$ cat src/rtl/irrigation_actuator.sv
// Irrigation valve/pump sequencer: timed sprinkler, drip and sprinkler-drip runs with wet-soil abort and fault latch.
// Optional pump pre-start phase is enabled by defining IRRIG_PUMP_PRESTART_EN.
module irrigation_actuator #(
    parameter int SPRINKLE_TICKS    = 60,
    parameter int DRIP_TICKS        = 120,
    parameter int SD_SPRINKLE_TICKS = 45,
    parameter int PRIME_TICKS       = 2
) (
    input  logic       clk,
    input  logic       init,
    input  logic [2:0] type_of_irrigation_state,
    input  logic       water_ok,
    input  logic       tick,
    output logic       sprinkler_valve,
    output logic       drip_valve,
    output logic       pump,
    output logic       busy,
    output logic       fault
);

    typedef enum logic [2:0] {
        IDLE,
`ifdef IRRIG_PUMP_PRESTART_EN
        PRIME,
`endif
        SPRINKLE,
        SD_SPRINKLE,
        SD_DRIP,
        DRIP,
        DONE,
        FAULT
    } state_t;

    state_t     state, state_nxt;
    logic [7:0] cnt, cnt_nxt;
    logic [7:0] lim;
    logic       cmd_valid;
    logic       last_tick;
    state_t     run_state;

`ifdef IRRIG_PUMP_PRESTART_EN
    logic [2:0] run_sel, run_sel_nxt;
`endif

    // Only the three one-hot codes are legal commands.
    assign cmd_valid = (type_of_irrigation_state == 3'b100) ||
                       (type_of_irrigation_state == 3'b010) ||
                       (type_of_irrigation_state == 3'b001);

    function automatic state_t first_run(input logic [2:0] cmd);
        state_t s;
        case (cmd)
            3'b100:  s = SPRINKLE;
            3'b010:  s = DRIP;
            default: s = SD_SPRINKLE;
        endcase
        return s;
    endfunction

    always_comb begin
        lim = 8'(PRIME_TICKS);
        case (state)
            SPRINKLE:    lim = 8'(SPRINKLE_TICKS);
            SD_SPRINKLE: lim = 8'(SD_SPRINKLE_TICKS);
            SD_DRIP:     lim = 8'(DRIP_TICKS);
            DRIP:        lim = 8'(DRIP_TICKS);
            default:     lim = 8'(PRIME_TICKS);
        endcase
    end

    assign last_tick = tick && (cnt == lim - 8'd1);

`ifdef IRRIG_PUMP_PRESTART_EN
    assign run_state = first_run(run_sel);
`else
    assign run_state = first_run(type_of_irrigation_state);
`endif

    always_comb begin
        state_nxt = state;
        cnt_nxt   = cnt;
`ifdef IRRIG_PUMP_PRESTART_EN
        run_sel_nxt = run_sel;
`endif
        case (state)
            IDLE: begin
                cnt_nxt = 8'd0;
                if (type_of_irrigation_state != 3'b000) begin
                    if (!cmd_valid || !water_ok) begin
                        state_nxt = FAULT;
                    end else begin
`ifdef IRRIG_PUMP_PRESTART_EN
                        run_sel_nxt = type_of_irrigation_state;
                        state_nxt   = PRIME;
`else
                        state_nxt   = run_state;
`endif
                    end
                end
            end
            DONE: begin
                cnt_nxt = 8'd0;
                if (type_of_irrigation_state == 3'b000)
                    state_nxt = IDLE;
            end
            FAULT: begin
                cnt_nxt = 8'd0;
                if (type_of_irrigation_state == 3'b000 && water_ok)
                    state_nxt = IDLE;
            end
            default: begin
                // Aborts win over a coincident tick; reservoir loss wins over wet soil.
                if (!water_ok) begin
                    state_nxt = FAULT;
                    cnt_nxt   = 8'd0;
                end else if (type_of_irrigation_state == 3'b000) begin
                    state_nxt = IDLE;
                    cnt_nxt   = 8'd0;
                end else if (last_tick) begin
                    cnt_nxt = 8'd0;
                    case (state)
                        SD_SPRINKLE: state_nxt = SD_DRIP;
`ifdef IRRIG_PUMP_PRESTART_EN
                        PRIME:       state_nxt = run_state;
`endif
                        default:     state_nxt = DONE;
                    endcase
                end else if (tick) begin
                    cnt_nxt = cnt + 8'd1;
                end
            end
        endcase
    end

    always_ff @(posedge clk) begin
        if (!init) begin
            state           <= IDLE;
            cnt             <= 8'd0;
            sprinkler_valve <= 1'b0;
            drip_valve      <= 1'b0;
            pump            <= 1'b0;
            busy            <= 1'b0;
            fault           <= 1'b0;
`ifdef IRRIG_PUMP_PRESTART_EN
            run_sel         <= 3'b000;
`endif
        end else begin
            state           <= state_nxt;
            cnt             <= cnt_nxt;
            // Outputs decode the state being entered so they change on the entry edge.
            sprinkler_valve <= (state_nxt == SPRINKLE) || (state_nxt == SD_SPRINKLE);
            drip_valve      <= (state_nxt == DRIP) || (state_nxt == SD_DRIP);
            pump            <= !((state_nxt == IDLE) || (state_nxt == DONE) || (state_nxt == FAULT));
            busy            <= !((state_nxt == IDLE) || (state_nxt == DONE) || (state_nxt == FAULT));
            fault           <= (state_nxt == FAULT);
`ifdef IRRIG_PUMP_PRESTART_EN
            run_sel         <= run_sel_nxt;
`endif
        end
    end

endmodule

$ cat config.mk
export PLATFORM = asap7
export DESIGN_NAME = irrigation_actuator
export DESIGN_NICKNAME = d
export VERILOG_FILES = /design/src/rtl/irrigation_actuator.sv
export SDC_FILE = /design/constraint.sdc
export NUM_CORES = 1
export LEC_CHECK = 0
export BUFFER_PORTS_ARGS = -buffer_cell BUFx4_ASAP7_75t_R
export CELL_PAD_IN_SITES_DETAIL_PLACEMENT = 1
export CELL_PAD_IN_SITES_GLOBAL_PLACEMENT = 2
export CORE_AREA = 1.2 1.2 7.9 8.1
export CORNER = WC
export DETAILED_ROUTE_END_ITERATION = 7
export DIE_AREA = 0 0 9.1 9.3
export PLACE_DENSITY_LB_ADDON = 0.1
export SETUP_SLACK_MARGIN = 20.0
export SYNTH_ARGS = -nofsm -noshare
export SYNTH_HDL_FRONTEND = slang
export SYNTH_SLANG_ARGS = --single-unit
$ cat constraint.sdc
# times in ps, capacitances in fF
create_clock -name clk -period 540 [get_ports clk]
set_clock_uncertainty 20 [all_clocks]
set_input_delay 81 -clock clk [delete_from_list [all_inputs] [get_ports clk]]
set_output_delay 81 -clock clk [all_outputs]
set_load 1 [all_outputs]
# ---- Word level (Yosys, flattened, before mapping)
# Index checks and enable logic that the tools add are counted.
dict set report totals {
  register_bits 15
  word_cells 55
}
dict set report classes {
  n_addsub 2
  eq_ne 16
  n_mux 11
  bitwise_logic 2
  reduce_logical 18
}
# operator n
set ops {}
lappend ops {{$mux W3} 8}
lappend ops {{$eq A3 B3 Y1 const B} 7}
lappend ops {{$pmux W7 S3} 1}
lappend ops {{$eq A3 B2 Y1 const B} 5}
lappend ops {{$eq A3 B1 Y1 const B} 3}
lappend ops {{$logic_not A3 Y1} 3}
lappend ops {{$pmux W3 S3} 1}
lappend ops {{$add A8 B1 Y8 const B} 1}
lappend ops {{$eq A8 B8 Y1} 1}
lappend ops {{$sub A8 B1 Y8 const B} 1}
lappend ops {{$logic_or A1 B1 Y1} 7}
lappend ops {{$reduce_or A7 Y1} 1}
lappend ops {{$pmux W3 S2} 1}
lappend ops {{$logic_not A1 Y1} 3}
lappend ops {{$reduce_bool A3 Y1} 1}
lappend ops {{$logic_and A1 B1 Y1} 2}
lappend ops {{$not A1 Y1} 2}
lappend ops {{$reduce_or A2 Y1} 1}

# ---- Logic depth before layout (Yosys ltp)
# Gate-level depths: netlist of run 1.
dict set report depth {
  ltp_word 14
  ltp_mapped 10
  ltp_nobuf 8
}

# ---- Worst setup path after synthesis of run 1
# Ideal clock, no wire load.
dict set report synth_timing {
  path_type {register to register}
  from {register state[1]}
  to {register busy}
  setup_ps 7.9
  arrival_time_ps 477.8
  setup_slack_ps 34.3
  stages_incl_launch_ff 10
  path_buffers 1
  synth_period_minus_slack_ps 505.7
  path_cell_list {DFFHQNx1 XOR2x2 AND2x2 XNOR2x2 OR5x1 OAI21x1 OA21x2 NAND2x1 OA211x2 BUFx6f}
}
dict set report synth_via {
  elab_chain_len 14
  elab_cells_between_ends 26
}
# item line_no
set synth_lines {}
lappend synth_lines {{start, declared} 34} ;# state_t state, state_nxt;
lappend synth_lines {{start signal, assigned} 148} ;# state <= state_nxt;
lappend synth_lines {{$eq A3 B3 Y1 or $eq A3 B2 Y1 (tied branches)} 62} ;# case (state)
lappend synth_lines {{$reduce_or A2 Y1 (no line)} -}
lappend synth_lines {{$pmux W7 S3} 62}
lappend synth_lines {{$sub A8 B1 Y8} 71} ;# assign last_tick = tick && (cnt == lim - 8'd1);
lappend synth_lines {{$eq A8 B8 Y1} 71}
lappend synth_lines {{$logic_and A1 B1 Y1} 71}
lappend synth_lines {{$mux W3} 119} ;# end else if (last_tick) begin
lappend synth_lines {{$mux W3} 116} ;# end else if (type_of_irrigation_state == 3'b000) begin
lappend synth_lines {{$mux W3} 113} ;# if (!water_ok) begin
lappend synth_lines {{$pmux W3 S3 *} 85} ;# case (state)
lappend synth_lines {{$eq A3 B3 Y1 or $logic_not A3 Y1 (tied branches)} 154} ;# busy <= !((state_nxt == IDLE) || (state_nxt == DONE) || (state_nxt == FAULT));
lappend synth_lines {{$logic_or A1 B1 Y1} 154}
lappend synth_lines {{$logic_or A1 B1 Y1 *} 154}
lappend synth_lines {{$logic_not A1 Y1 *} 154}
lappend synth_lines {{end signal, assigned} 154}
lappend synth_lines {{end, declared} 17} ;# output logic busy,
# Every way passes the cells marked *; elsewhere a longest branch is shown, timed or not.
# A chain may end at the register's enable or synchronous reset.

# ---- Worst setup path after layout of run 1
dict set report layout_timing {
  from {register state[1]}
  to {register drip_valve}
}
dict set report layout_via {
  elab_chain_len 12
  elab_cells_between_ends 23
}
# item line_no
set layout_lines {}
lappend layout_lines {{$eq A3 B3 Y1 or $eq A3 B2 Y1 (tied branches)} 62}
lappend layout_lines {{$reduce_or A2 Y1 (no line)} -}
lappend layout_lines {{$pmux W7 S3} 62}
lappend layout_lines {{$sub A8 B1 Y8} 71}
lappend layout_lines {{$eq A8 B8 Y1} 71}
lappend layout_lines {{$logic_and A1 B1 Y1} 71}
lappend layout_lines {{$mux W3} 119}
lappend layout_lines {{$mux W3} 116}
lappend layout_lines {{$mux W3} 113}
lappend layout_lines {{$pmux W3 S3 *} 85}
lappend layout_lines {{$eq A3 B3 Y1 or $eq A3 B2 Y1 (tied branches)} 152} ;# drip_valve <= (state_nxt == DRIP) || (state_nxt == SD_DRIP);
lappend layout_lines {{$logic_or A1 B1 Y1 *} 152}
lappend layout_lines {{end signal, assigned} 152}
lappend layout_lines {{end, declared} 15} ;# output logic drip_valve,
# Marked as above.

==> results of run 1 <==
## flip-flops by register name, indices dropped and copies added (netlist names)
name	cells
drip_valve	1
fault	1
sprinkler_valve	1
state	3
busy	1
cnt	8
## cell type report
class,count,area (um^2),share of cell area (%)
multi-input combinational,95,10.6,54.3
sequential,15,4.37,22.5
timing repair buffer,20,1.97,10.1
tap,50,1.46,7.50
inverter,17,0.787,4.05
clock buffer,4,0.292,1.50
## cell families (layout without fill, tap and decap cells)
family	after synthesis	after routing	synth area share, %
xor gates and xnor gates	11	11	11.1
and+or+nand+nor	54	54	32.3
AOI/OAI and AO/OA	30	30	20.8
buffers and inverters	23	41	9.21
DFF	15	15	26.6
## worst reg2reg max path, delay by kind of cell, from the launching register on
family / cells / stage delay (ps)
simple gates: 4 / 184
flops: 1 / 100
xor+xnor: 1 / 33
buf+inv: 1 / 43
compound gates: 3 / 108
## stage by stage
step | cell area, um^2 | util [%] | instances
2_1_floorplan | 16.5 | - | 133
3_3_place_gp | 18.9 | 42.2 | 195
3_5_place_dp | 18.9 | 42.2 | 195
6_report | 19.4 | 43.4 | 201
4_1_cts | 19.2 | 42.9 | 199
5_1_grt | 19.4 | 43.4 | 201
## worst min path at each step
stage | startpoint | end | cells past startpoint
after floorplan | init | fault$_SDFF_PN0_ | 1
final | init | sprinkler_valve$_SDFF_PN0_ | 2
after detailed placement | cnt[4]$_SDFFE_PP0P_ | cnt[4]$_SDFFE_PP0P_ | 2
after global placement | cnt[4]$_SDFFE_PP0P_ | cnt[4]$_SDFFE_PP0P_ | 2
after global routing | init | sprinkler_valve$_SDFF_PN0_ | 2
after CTS | init | sprinkler_valve$_SDFF_PN0_ | 2
## routing by layer
metal  up-vias  part of all wire [%]  GRT usage (%)
M7           -                     0              0
M6           0                     0              0
M5           0                   1.9           1.19
M4           9                   5.1           1.90
M3          25                    54           10.6
M2         628                    39           9.49
M1         485                     -              -
## power groups by stage
stage	logic, W	registers [W]	clock network [W]
floorplan	0.0000694	0.0000371	0
global placement	0.0000794	0.0000368	0
detailed placement	0.0000801	0.0000369	0
CTS	0.0000804	0.0000357	0.0000143
global route	0.0000869	0.0000360	0.0000152
finish	0.0000822	0.0000357	0.0000139
## synth_stat cells
cell	count	area, um^2
AO21x1	6	0.525
OR5x1	2	0.233
OA22x2	1	0.146
XOR2x2	4	0.642
AND3x1	12	1.05
OAI21x1	6	0.700
NAND2x1	6	0.525
BUFx6f	4	0.583
OR2x2	3	0.262
XNOR2x1	3	0.525
OA31x2	1	0.219
AOI211x1	1	0.175
AND2x2	8	0.700
NOR3x1	1	0.160
AO221x1	1	0.146
INVx1	14	0.612
NAND2x2	1	0.146
XOR2x1	1	0.175
OA21x2	8	0.816
OR4x1	4	0.408
OR2x6	1	0.175
XNOR2x2	3	0.481
OR3x1	11	0.962
DFFHQNx1	15	4.37
AND2x4	1	0.146
INVx2	3	0.175
AND5x2	1	0.292
OA211x2	6	0.700
NOR2x1	3	0.262
BUFx2	2	0.146
## what timing repair did
item                       CTS  global route
setup endpoints to repair    1             6
gates resized for setup      1             1
pin swaps                    0             3
setup buffers                0             2
==> impl_metrics.json, run 1 <==
{
  "antenna_cells": 0,
  "setup_viol": 0,
  "wl_per_cell_um": 1.56,
  "p_per_area_mw_per_mm2": 6780,
  "hpwl_um": 258,
  "min_path_type": "input port to register",
  "cts_max_path_buffers": 2,
  "postSynthCellCount": 133,
  "layout_commonest_cell": "DFFHQNx1",
  "syn_area_um2": 16.5,
  "die_height_um": 9.30,
  "fmax_ghz": 1.98,
  "crit_slowest_cell": "DFFHQNx1",
  "cp.arrival_ps": 530,
  "final_cell_mix": "DFFHQNx1, INVx1, AND3x1",
  "nets": 159,
  "critical_path.n_buffers_inverters": 1,
  "switching_share_pct": 35.7,
  "clk_latency_ps": 64,
  "reg2reg_setup_slack_ps": 36,
  "maxCapViolCount": 0,
  "p_total_w": 0.000132,
  "yosysWarnings": 1,
  "p_int_w": 0.0000846,
  "fp.dieW_um": 9.10,
  "place_congestion": 0.499,
  "path_cells": "BUFx6f -> XNOR2x1 -> AND2x4 -> OR2x6 -> OR5x1 -> OAI21x1 -> OA21x2 -> AND3x1 -> OA21x2",
  "status": "finished, final reports clean",
  "reg2reg_depth": 9,
  "syn_nets": 140,
  "timing.final.crit_period_ps": 504,
  "drive_gt1_share_pct": 43.0,
  "cpMostUsedCell": "OA21x2",
  "vdd_drop_max_uv": 1070,
  "ctsRootBufferMaster": "BUFx2",
  "grt_pass1_wl_um": 514,
  "p_seq_share_pct": 27.1,
  "core-area_um2": 44.8,
  "vias": 1147,
  "critPathCapture": "drip_valve$_SDFF_PN0_",
  "ys_seq_area_share_pct": 26.6,
  "r2r-start": "state[1]$_SDFF_PN0_",
  "cp_top_family": "simple AND/OR/NAND/NOR gates",
  "num-fill-cells": 309,
  "worst_setup_path_start_kind": "register",
  "dieArea_um2": 84.6,
  "p_leak_nw": 236,
  "relSlewSlack_pct": 68.3,
  "yosysUniqueCellTypes": 30,
  "synth.avg_cell_area_um2": 0.124,
  "wirelength_um": 314,
  "dpl_worst_slack_ps": 20.3,
  "gr-total-overflow": 0,
  "clkTransAtPathRegs_ps": 42,
  "numClockSinks": 15,
  "start_util_pct": 36.7,
  "cp-startpoint": "state[1]$_SDFF_PN0_",
  "tritoncts": "built",
  "worst_path_largest_cell_delay_ps": 100,
  "area_delta_synth_final_pct": 18.2,
  "ys_seq_elements": 15,
  "crit_path_end_kind": "register",
  "ctsHoldBuffers": 0,
  "r2r-end": "drip_valve$_SDFF_PN0_",
  "io_buffers": 11,
  "critPathKind": "register to register",
  "m3_length_um": 168,
  "p_switching_w": 0.0000470,
  "hold_violations": 0,
  "power_frac_clock_pct": 10.6,
  "fin_hold_ws_ps": 37.1,
  "required_ps": 566,
  "cts_max_level": 1,
  "timing.final.crit_share_pct": 93.4,
  "dr_wl_m4_um": 16,
  "firstDrtPassIters": 3,
  "drc": 0,
  "worst_pin_slew_ps": 101,
  "viasPerCell": 5.71,
  "cp.depth": 9,
  "ant_nets": 0,
  "grt_use_total_pct": 4.83,
  "setup_slack_ps": 35.6,
  "m2_length_um": 123,
  "rsz0062_at_grt": "yes",
  "drt_iter0_markers": 24,
  "setup_tns_ps": 0,
  "grt_start_max_net_pins": 11,
  "ios": 12,
  "cp_max_fo": 7,
  "drv_slew": 0,
  "cts-buffers-inserted": 3,
  "power_frac_comb_pct": 62.3,
  "grt_pass1_vias": 1149,
  "rows": 25
}
No activity file was read; power rests on OpenSTA's default activity.
==> inputs of run 2 (changes only) <==
--- a/config.mk
+++ b/config.mk
@@ -8,10 +8,10 @@
 export BUFFER_PORTS_ARGS = -buffer_cell BUFx4_ASAP7_75t_R
 export CELL_PAD_IN_SITES_DETAIL_PLACEMENT = 1
 export CELL_PAD_IN_SITES_GLOBAL_PLACEMENT = 2
-export CORE_AREA = 1.2 1.2 7.9 8.1
+export CORE_AREA = 1.2 1.2 10.7 6.2
 export CORNER = WC
 export DETAILED_ROUTE_END_ITERATION = 7
-export DIE_AREA = 0 0 9.1 9.3
+export DIE_AREA = 0 0 11.9 7.4
 export PLACE_DENSITY_LB_ADDON = 0.1
 export SETUP_SLACK_MARGIN = 20.0
 export SYNTH_ARGS = -nofsm -noshare
==> run 2 against run 1 <==
  * Die area is 4.1% higher
  * Count of clock-buffer cells in the layout is the same
  * Design area fell by 1.6%
  * Total power grew 3.4%
  * Non-clock buffer count unchanged
  * Wire length shrank 4.8%
  * Fmax shrank 1.1%
  * Sequential cell count is the same
  * Worst hold slack better by 0.71 ps
  * Setup slack worse by 5.8 ps
==> impl_metrics.json, run 2 (synthesized netlist as in run 1, its figures left out) <==
{
  "path_cells": "BUFx6f -> XNOR2x1 -> AND2x4 -> OR2x6 -> OR5x1 -> OAI21x1 -> OA21x2 -> AND3x1 -> OA21x2",
  "power_frac_comb_pct": 59.6,
  "num-fill-cells": 290,
  "clkTransAtPathRegs_ps": 47,
  "worst_pin_slew_ps": 102,
  "vias": 1155,
  "firstDrtPassIters": 3,
  "critical_path.n_buffers_inverters": 1,
  "grt_pass1_wl_um": 498,
  "final_cell_mix": "DFFHQNx1, INVx1, AND3x1",
  "wirelength_um": 299,
  "cts-buffers-inserted": 3,
  "place_inst": 177,
  "worst_setup_path_start_kind": "register",
  "top_register": "cnt",
  "reg.largest.list": "cnt: 8 flops, state: 3 flops",
  "start_util_pct": 37.9,
  "area_delta_synth_final_pct": 16.3,
  "hold_violations": 0,
  "p_per_area_mw_per_mm2": 7120,
  "viasPerCell": 6.24,
  "place_congestion": 0.562,
  "drt_iter0_markers": 26,
  "crit_slowest_cell": "DFFHQNx1",
  "grt_start_max_net_pins": 12,
  "p_switching_w": 0.0000475,
  "drv_slew": 0,
  "layout.cells.non_filler": 185,
  "relSlewSlack_pct": 68.3,
  "ant_nets": 0,
  "timing.final.crit_period_ps": 510,
  "power_frac_clock_pct": 14.1,
  "grt_use_total_pct": 4.54,
  "required_ps": 566,
  "antenna_cells": 0,
  "core-area_um2": 43.4,
  "dpl_worst_slack_ps": 24.7,
  "cp.arrival_ps": 536,
  "io_buffers": 11,
  "ctsRootBufferMaster": "BUFx2",
  "cts_max_level": 1,
  "cpMostUsedCell": "OA21x2",
  "rows": 17,
  "setup_slack_ps": 29.7,
  "p_int_w": 0.0000886,
  "ios": 12,
  "nets": 159,
  "p_total_w": 0.000136,
  "timing.final.crit_share_pct": 94.5,
  "drc": 0,
  "cp_top_family": "simple AND/OR/NAND/NOR gates",
  "fp.dieW_um": 11.9,
  "setup_viol": 0,
  "wl_per_cell_um": 1.62,
  "switching_share_pct": 34.8,
  "fmax_ghz": 1.96,
  "seqCellArea_um2": 4.37,
  "dieArea_um2": 88.1,
  "rsz0062_at_grt": "yes",
  "reg2reg_setup_slack_ps": 30,
  "vdd_drop_max_uv": 1670,
  "crit_path_end_kind": "register",
  "status": "finished, final reports clean",
  "multi_input_area_um2": 10.6,
  "cp_max_fo": 9,
  "numClockSinks": 15,
  "p_seq_share_pct": 26.3,
  "die_height_um": 7.40,
  "p_leak_nw": 239,
  "drive_gt1_share_pct": 43.7,
  "critPathKind": "register to register",
  "clk_latency_ps": 66,
  "min_path_type": "input port to register",
  "tritoncts": "built",
  "grt_pass1_vias": 1104,
  "layout_commonest_cell": "DFFHQNx1",
  "largest_reg_flops": 8,
  "setup_tns_ps": 0,
  "maxCapViolCount": 0,
  "gr-total-overflow": 0,
  "hpwl_um": 233,
  "cts_max_path_buffers": 2,
  "worst_path_largest_cell_delay_ps": 97
}
-- run 2: changes by cell type in the layout (fill, tap and decap cells not counted) --
| cell | change |
|---|---|
| BUFx10 | +1 |
| BUFx2 | +1 |
| BUFx3 | -2 |
| NAND2x1 | -1 |
| NAND2x2 | +1 |
-- run 2: final timing paths --
path,startpoint,endpoint,cells after the start
min reg2reg,cnt[4]$_SDFFE_PP0P_,cnt[4]$_SDFFE_PP0P_,2
min,init,sprinkler_valve$_SDFF_PN0_,2
max,state[1]$_SDFF_PN0_,drip_valve$_SDFF_PN0_,9
max reg2reg,state[1]$_SDFF_PN0_,drip_valve$_SDFF_PN0_,9
-- run 2: per-stage QoR --
step	cell area, um^2	hold WS [ps]	utilization (%)
floorplan	16.5	63.9	-
global placement	18.3	89.3	42.1
detailed placement	18.3	90.4	42.1
CTS	18.7	35.3	43.2
global route	19.1	33.8	44.1
finish	19.1	37.8	44.1
-- run 2: power by group through the flow --
stage	sequential (W)	clock, W	combinational, W
2_1_floorplan	0.0000371	0	0.0000694
3_3_place_gp	0.0000368	0	0.0000789
3_5_place_dp	0.0000368	0	0.0000786
4_1_cts	0.0000358	0.0000198	0.0000794
5_1_grt	0.0000361	0.0000205	0.0000861
6_report	0.0000358	0.0000192	0.0000813
-- run 2: layer usage --
layer	share of wire, %	wire length (um)	global-route usage, %	vias up
M1	-	-	-	485
M2	46	137	10.6	628
M3	45	136	8.68	37
M4	6.4	19	1.66	5
M5	1.7	5	1.07	0
M6	0	0	0	0
M7	0	0	0	-
-- run 2: repair_timing --
item,in CTS,in global routing
pin swaps,0,2
setup endpoints to repair,1,10
setup buffers,0,4
hold buffers,0,0
gates resized for setup,2,3
-- run 2: area by class of cell --
class	count	share of cell area [%]
inverters	17	4.11
flip-flops and latches	15	22.8
repair buffers	20	10.1
multi-input cells	95	55.5
well taps	34	5.18
clock buffers	4	2.21
==> inputs of run 3 (changes only) <==
--- a/config.mk
+++ b/config.mk
@@ -8,10 +8,10 @@
 export BUFFER_PORTS_ARGS = -buffer_cell BUFx4_ASAP7_75t_R
 export CELL_PAD_IN_SITES_DETAIL_PLACEMENT = 1
 export CELL_PAD_IN_SITES_GLOBAL_PLACEMENT = 2
-export CORE_AREA = 1.2 1.2 10.7 6.2
+export CORE_AREA = 1.2 1.2 10.3 6
 export CORNER = WC
 export DETAILED_ROUTE_END_ITERATION = 7
-export DIE_AREA = 0 0 11.9 7.4
+export DIE_AREA = 0 0 11.5 7.2
 export PLACE_DENSITY_LB_ADDON = 0.1
 export SETUP_SLACK_MARGIN = 20.0
 export SYNTH_ARGS = -nofsm -noshare
==> constraint.sdc (replaced) <==
# times in ps, capacitances in fF
create_clock -name clk -period 590 [get_ports clk]
set_clock_uncertainty 20 [all_clocks]
set_input_delay 88.5 -clock clk [delete_from_list [all_inputs] [get_ports clk]]
set_output_delay 88.5 -clock clk [all_outputs]
set_load 1 [all_outputs]
==> run 3 against run 2 <==
  * Wire length rose by 12%
  * Sequential cell count did not move
  * Non-clock buffer count fell by 6
  * Register-to-register slack improved by 14 ps
  * Die area fell by 6.0%
  * Critical path type unchanged
  * Sequential share of layout area rose by 0.87 points
  * Cell count fell by 3.2%
  * Worst hold slack improved by 3.4 ps
  * Count of clock-buffer cells in the layout did not move
  * Global-route usage rose by 0.66 points
  * Setup slack improved by 14 ps
==> impl_metrics.json, run 3 (synthesized netlist as in run 1, its figures left out) <==
{
  "firstDrtPassIters": 2,
  "ctsRootBufferMaster": "BUFx2",
  "vias": 1205,
  "tritoncts": "built",
  "critPathKind": "register to register",
  "m2_length_um": 173,
  "drv_slew": 0,
  "wl_per_cell_um": 1.87,
  "clk_latency_ps": 66,
  "p_leak_nw": 226,
  "relSlewSlack_pct": 68.2,
  "dieArea_um2": 82.8,
  "gr-total-overflow": 0,
  "core-area_um2": 41.4,
  "switching_share_pct": 35.9,
  "io_buffers": 11,
  "largest_reg_flops": 8,
  "p_seq_share_pct": 29.0,
  "area_delta_synth_final_pct": 12.4,
  "min_path_type": "input port to register",
  "drive_gt1_share_pct": 41.4,
  "p_per_area_mw_per_mm2": 6590,
  "cts_max_path_buffers": 2,
  "cp.arrival_ps": 573,
  "worst_path_largest_cell_delay_ps": 116,
  "fp.dieW_um": 11.5,
  "nets": 153,
  "start_util_pct": 39.8,
  "crit_slowest_cell": "DFFHQNx1",
  "reg.largest.list": "cnt: 8 flops, state: 3 flops",
  "rows": 17,
  "ios": 12,
  "die_height_um": 7.20,
  "maxCapViolCount": 0,
  "setup_tns_ps": 0,
  "timing.final.crit_period_ps": 546,
  "required_ps": 617,
  "grt_pass1_vias": 1062,
  "timing.final.crit_share_pct": 92.6,
  "cts-buffers-inserted": 3,
  "place_congestion": 0.523,
  "clkTransAtPathRegs_ps": 46,
  "setup_viol": 0,
  "ctsHoldBuffers": 0,
  "viasPerCell": 6.73,
  "p_total_w": 0.000122,
  "crit_path_end_kind": "register",
  "drt_iter0_markers": 39,
  "power_frac_comb_pct": 56.3,
  "cp_max_fo": 9,
  "top_register": "cnt",
  "wirelength_um": 335,
  "worst_setup_path_start_kind": "register",
  "dr_wl_m4_um": 22,
  "numClockSinks": 15,
  "path_cells": "BUFx2 -> AND2x2 -> XNOR2x1 -> OA211x2 -> OAI21x1 -> OR2x2 -> AND5x2 -> AND3x1",
  "antenna_cells": 0,
  "cts.repair.resized": 0,
  "hold_violations": 0,
  "cts_max_level": 1,
  "final_cell_mix": "INVx1, DFFHQNx1, AND3x1",
  "fmax_ghz": 1.83,
  "worst_pin_slew_ps": 102,
  "status": "finished, final reports clean",
  "postCtsSetupBuffers": 0,
  "rsz0062_at_grt": "no",
  "m3_length_um": 130,
  "grt_start_max_net_pins": 11,
  "power_frac_clock_pct": 14.7,
  "hpwl_um": 269,
  "p_switching_w": 0.0000438,
  "grt_use_total_pct": 5.20,
  "vdd_drop_max_uv": 1380,
  "drc": 0,
  "p_int_w": 0.0000780,
  "ant_nets": 0,
  "grt_pass1_wl_um": 538
}
## run 3: cell types whose count changed in the layout (fill, tap and decap cells not counted)
cell      previous run  this run
BUFx6f               2         0
BUFx2                9         6
NAND2x2              2         1
DFFHQNx2             0         1
NAND2x1              5         6
DFFHQNx1            15        14
BUFx3                1         0
## run 3: worst max-delay path, delay by kind of cell, from the launching register on
kind / cells / cell delay, ps
buffers and inverters: 1 / 64
and+or+nand+nor: 4 / 211
AOI/OAI and AO/OA: 2 / 83
DFF: 1 / 116
xor gates and xnor gates: 1 / 29
## run 3: power groups by stage
stage                     combinational [W]  sequential (W)  clock [W]
after CTS                         0.0000693       0.0000353  0.0000181
after detailed placement          0.0000691       0.0000364          0
after global placement            0.0000688       0.0000362          0
after global routing              0.0000725       0.0000357  0.0000192
final                             0.0000686       0.0000354  0.0000179
after floorplan                   0.0000635       0.0000340          0
## run 3: final cells by class
cell class,instances,area (um^2)
Clock buffer,4,0.423
Fill cell,264,22.9
Inverter,17,0.787
Multi-Input combinational cell,95,10.6
Sequential cell,15,4.39
Tap cell,34,0.991
Timing Repair Buffer,14,1.34
## run 3: layer usage
layer | part of all wire, % | GRT usage, %
M7 | 0 | 0
M6 | 0 | 0
M5 | 2.7 | 1.69
M4 | 6.6 | 1.85
M3 | 39 | 7.95
M2 | 52 | 14.0
## run 3: through the flow
step | util [%] | setup WS [ps] | instance area (um^2) | hold slack, ps | cells
global placement | 43.6 | 46.7 | 18.1 | 93.0 | 175
detailed placement | 43.6 | 40.9 | 18.1 | 95.3 | 175
CTS | 44.7 | 35.9 | 18.5 | 40.3 | 179
floorplan | - | 84.3 | 16.5 | 71.4 | 133
global route | 44.7 | 26.2 | 18.5 | 37.2 | 179
finish | 44.7 | 43.9 | 18.5 | 41.2 | 179
## run 3: worst paths after layout
kind | from | endpoint | slack [ps] | depth (start not counted)
setup / recovery | state[0]$_SDFF_PN0_ | cnt[4]$_SDFFE_PP0P_ | 44 | 8
hold / removal | init | fault$_SDFF_PN0_ | 41 | 2
setup reg to reg | state[0]$_SDFF_PN0_ | cnt[4]$_SDFFE_PP0P_ | 44 | 8
hold reg to reg | cnt[1]$_SDFFE_PP0P_ | cnt[1]$_SDFFE_PP0P_ | 95 | 2
